===== src/rtl/msg_axis_pkg.sv =====
// Shared types and elaboration helpers for the message AXI-Stream framer
// and the checksum accumulator it shares with the RX checker.
package msg_axis_pkg;

  typedef enum logic [1:0] {
    IDLE = 2'd0,
    CALC = 2'd1,
    SEND = 2'd2
  } state_t;

  localparam int CHK_W   = 8;
  localparam int MAX_BPB = 128;

  function automatic int ceil_div(input int a, input int b);
    return (a + b - 1) / b;
  endfunction

  // Low R lanes of the final beat are valid; a full final beat keeps every lane.
  function automatic logic [MAX_BPB-1:0] last_keep(input int t, input int bpb);
    logic [MAX_BPB-1:0] mask;
    int                 r;
    r = t % bpb;
    if (r == 0) r = bpb;
    mask = '0;
    for (int i = 0; i < MAX_BPB; i++) begin
      if (i < r) mask[i] = 1'b1;
    end
    return mask;
  endfunction

endpackage


===== src/rtl/byte_sum_acc.sv =====
// Modulo-256 accumulator that folds one beat slice of bytes per enabled cycle,
// counting only lanes whose mask bit is set.
module byte_sum_acc
  import msg_axis_pkg::*;
#(
  parameter int BPB = 32
) (
  input  logic               clk,
  input  logic               resetn,
  input  logic               clear,
  input  logic               en,
  input  logic [BPB*8-1:0]   slice,
  input  logic [BPB-1:0]     lane_mask,
  output logic [CHK_W-1:0]   sum_next
);

  logic [CHK_W-1:0] acc_q;

  always_comb begin
    sum_next = acc_q;
    for (int j = 0; j < BPB; j++) begin
      if (lane_mask[j]) sum_next = sum_next + slice[j*8 +: 8];
    end
  end

  always_ff @(posedge clk or negedge resetn) begin
    if (!resetn)    acc_q <= '0;
    else if (clear) acc_q <= '0;
    else if (en)    acc_q <= sum_next;
  end

endmodule


===== src/rtl/msg_axis_framer.sv =====
// Captures a flat message on start, optionally appends an additive checksum,
// and streams it out as AXI4-Stream beats with backpressure and exact tkeep.
module msg_axis_framer
  import msg_axis_pkg::*;
#(
  parameter int DATA_W    = 256,
  parameter int MSG_BYTES = 79,
  parameter int CHK_EN    = 1,
  localparam int BPB      = DATA_W / 8,
  localparam int T        = MSG_BYTES + CHK_EN,
  localparam int NBEATS   = ceil_div(T, BPB),
  localparam int BIDX_W   = (NBEATS > 1) ? $clog2(NBEATS) : 1
) (
  input  logic                   clk,
  input  logic                   resetn,
  input  logic                   start,
  input  logic [MSG_BYTES*8-1:0] msg,
  output logic                   busy,
  output logic                   done,
  input  logic                   tready,
  output logic                   tvalid,
  output logic [DATA_W-1:0]      tdata,
  output logic [BPB-1:0]         tkeep,
  output logic [BPB-1:0]         tstrb,
  output logic                   tlast,
  output logic [BIDX_W-1:0]      beat_idx
);

  localparam int BUF_BYTES = NBEATS * BPB;
  localparam int BUF_W     = BUF_BYTES * 8;
  // Clamped so the checksum write stays in range when CHK_EN=0 and the frame is beat-aligned.
  localparam int CHK_POS   = (MSG_BYTES < BUF_BYTES) ? MSG_BYTES : BUF_BYTES - 1;
  localparam logic [MAX_BPB-1:0] KEEP_FULL = last_keep(T, BPB);
  localparam logic [BPB-1:0]     LAST_KEEP = KEEP_FULL[BPB-1:0];
  localparam logic [BIDX_W-1:0]  LAST_IDX  = BIDX_W'(NBEATS - 1);

  state_t              state, state_next;
  logic [BUF_W-1:0]    buf_q;
  logic [BIDX_W-1:0]   calc_cnt;
  logic [DATA_W-1:0]   calc_slice, send_slice;
  logic [BPB-1:0]      calc_mask;
  logic [CHK_W-1:0]    sum_next;
  logic                calc_last, send_last, handshake;

  assign calc_last = (calc_cnt == LAST_IDX);
  assign send_last = (beat_idx == LAST_IDX);
  assign handshake = (state == SEND) && tready;

  always_ff @(posedge clk or negedge resetn) begin
    if (!resetn) state <= IDLE;
    else         state <= state_next;
  end

  always_comb begin
    state_next = state;
    case (state)
      IDLE: if (start) state_next = (CHK_EN != 0) ? CALC : SEND;
      CALC: if (calc_last) state_next = SEND;
      SEND: if (handshake && send_last) state_next = IDLE;
      default: state_next = IDLE;
    endcase
  end

  always_comb begin
    busy   = (state != IDLE);
    tvalid = (state == SEND);
    tlast  = tvalid && send_last;
    tkeep  = '0;
    if (tvalid) tkeep = send_last ? LAST_KEEP : '1;
    tstrb  = tkeep;
    send_slice = buf_q[beat_idx*DATA_W +: DATA_W];
    tdata  = '0;
    for (int j = 0; j < BPB; j++) begin
      if (tkeep[j]) tdata[j*8 +: 8] = send_slice[j*8 +: 8];
    end
  end

  // The checksum lane and padding are excluded from the sum.
  always_comb begin
    calc_slice = buf_q[calc_cnt*DATA_W +: DATA_W];
    calc_mask  = '0;
    for (int j = 0; j < BPB; j++) begin
      calc_mask[j] = (int'(calc_cnt) * BPB + j) < MSG_BYTES;
    end
  end

  byte_sum_acc #(.BPB(BPB)) u_sum (
    .clk       (clk),
    .resetn    (resetn),
    .clear     ((state == IDLE) && start),
    .en        (state == CALC),
    .slice     (calc_slice),
    .lane_mask (calc_mask),
    .sum_next  (sum_next)
  );

  always_ff @(posedge clk or negedge resetn) begin
    if (!resetn) begin
      buf_q    <= '0;
      beat_idx <= '0;
      calc_cnt <= '0;
      done     <= 1'b0;
    end else begin
      done <= handshake && send_last;
      case (state)
        IDLE: begin
          if (start) begin
            buf_q    <= BUF_W'(msg);
            beat_idx <= '0;
            calc_cnt <= '0;
          end
        end
        CALC: begin
          calc_cnt <= calc_cnt + 1'b1;
          if (calc_last && (CHK_EN != 0)) buf_q[CHK_POS*8 +: 8] <= sum_next;
        end
        SEND: begin
          if (handshake) beat_idx <= send_last ? '0 : beat_idx + 1'b1;
        end
        default: ;
      endcase
    end
  end

endmodule


===== config.mk =====
export PLATFORM = asap7
export DESIGN_NAME = msg_axis_framer
export DESIGN_NICKNAME = d
export VERILOG_FILES = /design/src/rtl/msg_axis_pkg.sv /design/src/rtl/byte_sum_acc.sv /design/src/rtl/msg_axis_framer.sv
export SDC_FILE = /design/constraint.sdc
export NUM_CORES = 2
export LEC_CHECK = 0
export BUFFER_PORTS_ARGS = -buffer_cell BUFx2_ASAP7_75t_R
export CAP_MARGIN = 15
export CORE_AREA = 1.5 1.5 35 38.5
export CORNER = WC
export CTS_CLUSTER_DIAMETER = 40
export DETAILED_ROUTE_END_ITERATION = 8
export DIE_AREA = 0 0 36.5 40
export PLACE_DENSITY = 0.79
export SLEW_MARGIN = 20
export SYNTH_ARGS = -nofsm -noshare
export SYNTH_HDL_FRONTEND = slang
export SYNTH_SLANG_ARGS = --single-unit

===== constraint.sdc =====
# times in ps, capacitances in fF
create_clock -name clk -period 4460 [get_ports clk]
set_input_delay 223 -clock clk [delete_from_list [all_inputs] [get_ports clk]]
set_output_delay 223 -clock clk [all_outputs]
set_load 2 [all_outputs]

[After elaboration in Yosys (flattened, before gate mapping)]
Index checks and enable logic that the tools add are counted.
Word-level totals
  bits in registers: 655
  bits in latches: 0
  bits in writable memories: 0
  ROM bits: 0
  bits of input ports: 636
  output and inout bits: 326
  logic and storage cells: 208
  memories kept: 0
Operators by class
  add/subtract/negate cells: 65
  $mul: 0
  divide/modulo/power cells: 0
  magnitude comparators: 32
  equal/unequal tests: 8
  shifts and indexed selects: 2
  mux-type cells: 80
  bitwise logic cells: 0
  reductions and logical operators: 14
Operator list (number)
  768-bit by 11-bit variable part select with 256-bit output: 2
  640-bit two-way mux: 1
  8-bit two-way mux: 67
  8-bit adder: 32
  8-bit by 7-bit < comparator with 1-bit output (second input constant): 31
  7-bit by 5-bit adder with 8-bit output (second input constant): 16
  7-bit by 4-bit adder with 8-bit output (second input constant): 8
  32-bit two-way mux: 2
  7-bit by 3-bit adder with 8-bit output (second input constant): 4
  7-bit by 2-bit adder with 8-bit output (second input constant): 2
  8-bit one-hot mux with 2 select lines: 1
  2-bit two-way mux: 6
  3-bit AND reduction: 3
  7-bit by 1-bit adder with 8-bit output (second input constant): 1
  2-bit one-hot mux with 2 select lines: 2
  2-bit nonzero test: 4
  7-bit < comparator (second input constant): 1
  2-bit == test (second input constant): 3
  2-bit one-hot mux with 3 select lines: 1
  2-bit by 1-bit adder with 2-bit output (second input constant): 2
  1-bit logical AND: 4
  2-bit by 1-bit inequality test with 1-bit output (second input constant): 2
  2-bit inequality test (second input constant): 2
  2-bit AND reduction: 2
  2 further kinds: 2

[Depth between registers and ports, before layout]
  depth after elaboration: 67
  gate-level depth with buffers: 92
  mapped depth without buffers: 85

[Cells and area by module]
A second synthesis with hierarchy kept.
Unflattened totals
  cell total of the unflattened synthesis: 5424
  area, all modules: 695.553 µm²
Modules (own cells, without submodules)
  msg_axis_framer: times used 1, cells each 4014, area an instance 539.256 µm², sequential area each 245.265 µm²
  byte_sum_acc: times used 1, cells each 1410, area an instance 156.298 µm², sequential area each 3.033 µm²

[Least setup slack after synthesis]
Ideal clock, no wire load.
  path kind: register to register
  start: register calc_cnt[0]
  end: register buf_q[639]
  setup time: 38.7 ps
  data arrival time: 4312.7 ps
  required time: 4421.3 ps
  path slack: 108.6 ps
  stages on the path, launching flop included: 86
  buffers on the path: 8
  clock period less this slack: 4351.4 ps
  path through: DFFASRHQNx1 BUFx6f BUFx6f BUFx3 BUFx2 BUFx3 BUFx2 BUFx2 BUFx2 AND2x2 AO21x1 OA21x2 FAx1 FAx1 INVx1 FAx1 FAx1 FAx1 [50 not listed] INVx1 FAx1 FAx1 INVx1 FAx1 INVx1 FAx1 INVx1 FAx1 XNOR2x2 XNOR2x2 XNOR2x2 XNOR2x2 XNOR2x2 XNOR2x2 XNOR2x1 OR3x1 OAI21x1
Between the ends
  longest elaborated chain between the ends: 67
  elaborated cells between the ends (all ways): 133
  classes of those cells: 63 x add/sub; 32 x order compare; 2 x eq/ne; 1 x shift; 34 x mux; 1 x reduce/logical
Ends and longest elaborated chain
  start, declared: line msg_axis_framer.sv:39  | logic [BIDX_W-1:0] calc_cnt;
  start signal, assigned: line msg_axis_framer.sv:114  | calc_cnt <= calc_cnt + 1'b1;
  768-bit by 11-bit variable part select with 256-bit output: line msg_axis_framer.sv:80  | calc_slice = buf_q[calc_cnt*DATA_W +: DATA_W];
  8-bit adder: line byte_sum_acc.sv:22  | if (lane_mask[j]) sum_next = sum_next + slice[j*8 +: 8];
  8-bit two-way mux: line byte_sum_acc.sv:22
  8-bit adder: line byte_sum_acc.sv:22
  8-bit two-way mux: line byte_sum_acc.sv:22
  8-bit adder: line byte_sum_acc.sv:22
  8-bit two-way mux: line byte_sum_acc.sv:22
  8-bit adder: line byte_sum_acc.sv:22
  [51 not listed]
  8-bit adder: line byte_sum_acc.sv:22
  8-bit two-way mux: line byte_sum_acc.sv:22
  8-bit adder: line byte_sum_acc.sv:22
  8-bit two-way mux: line byte_sum_acc.sv:22
  8-bit adder: line byte_sum_acc.sv:22
  8-bit two-way mux: line byte_sum_acc.sv:22
  8-bit two-way mux: line msg_axis_framer.sv:115  | if (calc_last && (CHK_EN != 0)) buf_q[CHK_POS*8 +: 8] <= sum_next;
  8-bit one-hot mux with 2 select lines: line msg_axis_framer.sv:105  | case (state)
  end signal, assigned: line msg_axis_framer.sv:108  | buf_q <= BUF_W'(msg);
  end signal, assigned by index: line msg_axis_framer.sv:115
  end, declared: line msg_axis_framer.sv:38  | logic [BUF_W-1:0] buf_q;
Several ways; a longest one is shown, not always the timed one. The select of a mux whose other input is x is not followed.
A chain may end at the register's enable or synchronous reset.

[Worst setup path after layout]
Ends and elaborated chain as after synthesis.

==> results_dict.tcl <==
set metrics [dict create \
    status "finished with violations" \
    violations "setup timing" \
    cts_made_buffers 40 \
    drt_pass1_iterations 4 \
    num_rows 136 \
    worstPathRequired_ps 4562 \
    netlist_instances 4914 \
    num_vias 50630 \
    cp_max_fo 4 \
    cts_tree "done" \
    crit_arrival_ps 4615 \
    antenna_left 0 \
    cts_hold_buf 0 \
    ys_seq_elements 655 \
    hold_class "flip-flop to flip-flop" \
    setup_slack_ps -53.84 \
    max_slew_margin 0.1648 \
    initial_core_util 0.5176 \
    clk_path_buf_depth 3 \
    m3_length_um 9205 \
    ys_types 30 \
    final_cell_mix "BUFx2, AO21x1, INVx1" \
    crit_path_start_kind "flip-flop" \
    io_buffers 961 \
    multiInputGateArea_um2 320.5 \
    synth_ff_type "DFFASRHQNx1" \
    max_freq_ghz 0.2215 \
    dpl.hpwl_um 15760 \
    die_w_um 36.50 \
    drv_cap 0 \
    wl_m4_um 4579 \
    hold_violations 0 \
    drt_iter0_drc 1526 \
    nets 7018 \
    stdcell_area_um2 744.7 \
    drc 0 \
    routed_via_density 7.719 \
    ys_seq_area_frac 0.3902 \
    finalCritPeriodShare 1.012 \
    coreArea_um2 1229 \
    final-setup-viol-count 2 \
    gp_congestion 0.6226 \
    grt.total_usage 0.1645 \
    root_buffer "BUFx8" \
    cp_slowest_stage_delay_ps 120 \
    drv_slew 0 \
    syn2layout_area_growth_pct 17.03 \
    die_area_um2 1460 \
    period_needed_ps 4514 \
    final_util 0.6057 \
    worstMarginPinSlew_ps 267.3 \
    clkLatencyLatePin_ps 147 \
    slowest_stage "FAx1" \
    seq_area_um2 248.3 \
    grt_pass1_wl_um 29350 \
    synth_area_um2 636.3 \
    wirelength_um 20760 \
    drive_gt1_frac 0.3545 \
    fillCellCount 6532 \
    grt_max_degree 108 \
    wl_m2_um 6146 \
    htree_levels 2 \
    num_io_pins 962 \
    numClockSinks 655 \
    skew_ps 14.80 \
    final_common_cell "BUFx2" \
    async_reset_ff_frac 1.000 \
    placed_area_um2 715.9 \
    antenna_cells 0 \
    grt_pass1_vias 44050 \
    gr-total-overflow 0 \
    synth_warnings 1 \
    rsz0062_at_grt "yes" \
    avgRoutedWirePerCell_um 3.164 \
    syn_area_per_cell_um2 0.1295 \
    cp-end-kind "flip-flop" \
    path_common_cell "FAx1" \
    clk_pin_slew_ps 25 \
    die_h_um 40 \
    criticalPathCategory "flip-flop to flip-flop" \
    holdWs_ps 83.65 \
]
## worst paths after layout
kind	from	to	slack, ps	cells past startpoint
worst max-delay path	calc_cnt[0]	buf_q[639]	-54	80
worst min-delay path	buf_q[638]	buf_q[638]	84	1
worst max register to register	calc_cnt[0]	buf_q[639]	-54	80
worst min register to register	buf_q[638]	buf_q[638]	84	1
max in group asynchronous	resetn	buf_q[554]	3893	7
min in group asynchronous	resetn	buf_q[230]	85	1
## flip-flops by register name, summed over array words and instances (netlist names)
signal and flops:
done 1, buf_q 640, calc_cnt 2, beat_idx 2
state 2, u_sum.acc_q 8
## cell type report
cell class | instances | share of cell area
multi-input combinational | 3069 | 0.4305
sequential | 655 | 0.3334
timing repair buffer | 1086 | 0.1210
inverter | 682 | 0.04027
tie | 655 | 0.03847
clock buffer | 57 | 0.02050
tap | 341 | 0.01335
clock inverter | 13 | 0.002428
timing repair inverter | 1 | 0.00007832
## worst max-delay path: cells and delay by family, from the launching register on
family | cells | cell delay (ps)
xor gates and xnor gates | 7 | 338
AOI/OAI and AO/OA | 3 | 87
and+or+nand+nor | 4 | 160
buffers and inverters | 29 | 916
adders and majority gates | 37 | 2857
DFF | 1 | 104
## metal layers
| layer | track usage | part of all wire |
|---|---|---|
| M2 | 0.3649 | 0.30 |
| M3 | 0.3020 | 0.44 |
| M4 | 0.1124 | 0.22 |
| M5 | 0.03797 | 0.038 |
| M6 | 0 | 0.00048 |
| M7 | 0.001170 | 0.00082 |
## synth_stat cells, types with 2 or more instances
library cell / number / share of area
AND2x2: 424 / 0.058
AND2x4: 2 / 0.00046
AND3x1: 225 / 0.031
AO21x1: 780 / 0.11
BUFx12f: 2 / 0.00082
BUFx2: 496 / 0.057
BUFx3: 5 / 0.00069
BUFx6f: 3 / 0.00069
DFFASRHQNx1: 655 / 0.39
FAx1: 192 / 0.062
INVx1: 681 / 0.047
NAND2x1: 354 / 0.049
NOR2x1: 281 / 0.039
OA211x2: 244 / 0.045
OA21x2: 246 / 0.039
OAI21x1: 8 / 0.0015
OAI22x1: 137 / 0.031
OR2x2: 3 / 0.00041
OR3x1: 30 / 0.0041
XNOR2x1: 19 / 0.0052
XNOR2x2: 86 / 0.022
XOR2x2: 33 / 0.0083
## repair_timing
| action | CTS | global route |
|---|---|---|
| setup endpoints to repair | 2 | 5 |
| resized for setup | 5 | 0 |
| pin swaps | 26 | 32 |
| setup buffers | 10 | 1 |
| cloned | 1 | 0 |
## per-stage QoR
stage,instances,TNS [ps],worst slack (ps)
2_1_floorplan,5568,0,108.6
3_3_place_gp,6440,-88.26,-49.51
3_5_place_dp,6442,-167.2,-88.98
4_1_cts,6523,-95.87,-53.78
5_1_grt,6559,-524.1,-267.7
6_report,6559,-95.07,-53.84
## cell families after synthesis
group                    count (synthesis)  share of synthesized area
AO/OA/AOI/OAI                         1418                     0.2249
XOR/XNOR                               138                    0.03522
adder cells (fa/ha/maj)                192                    0.06159
buffers and inverters                 1189                     0.1061
flip-flops                             655                     0.3902
other                                    1                 0.00006874
AND/OR/NAND/NOR                       1321                     0.1819
Power is not shown: default switching activity piles up to over one toggle a cycle in this logic, so the estimate is an artifact.
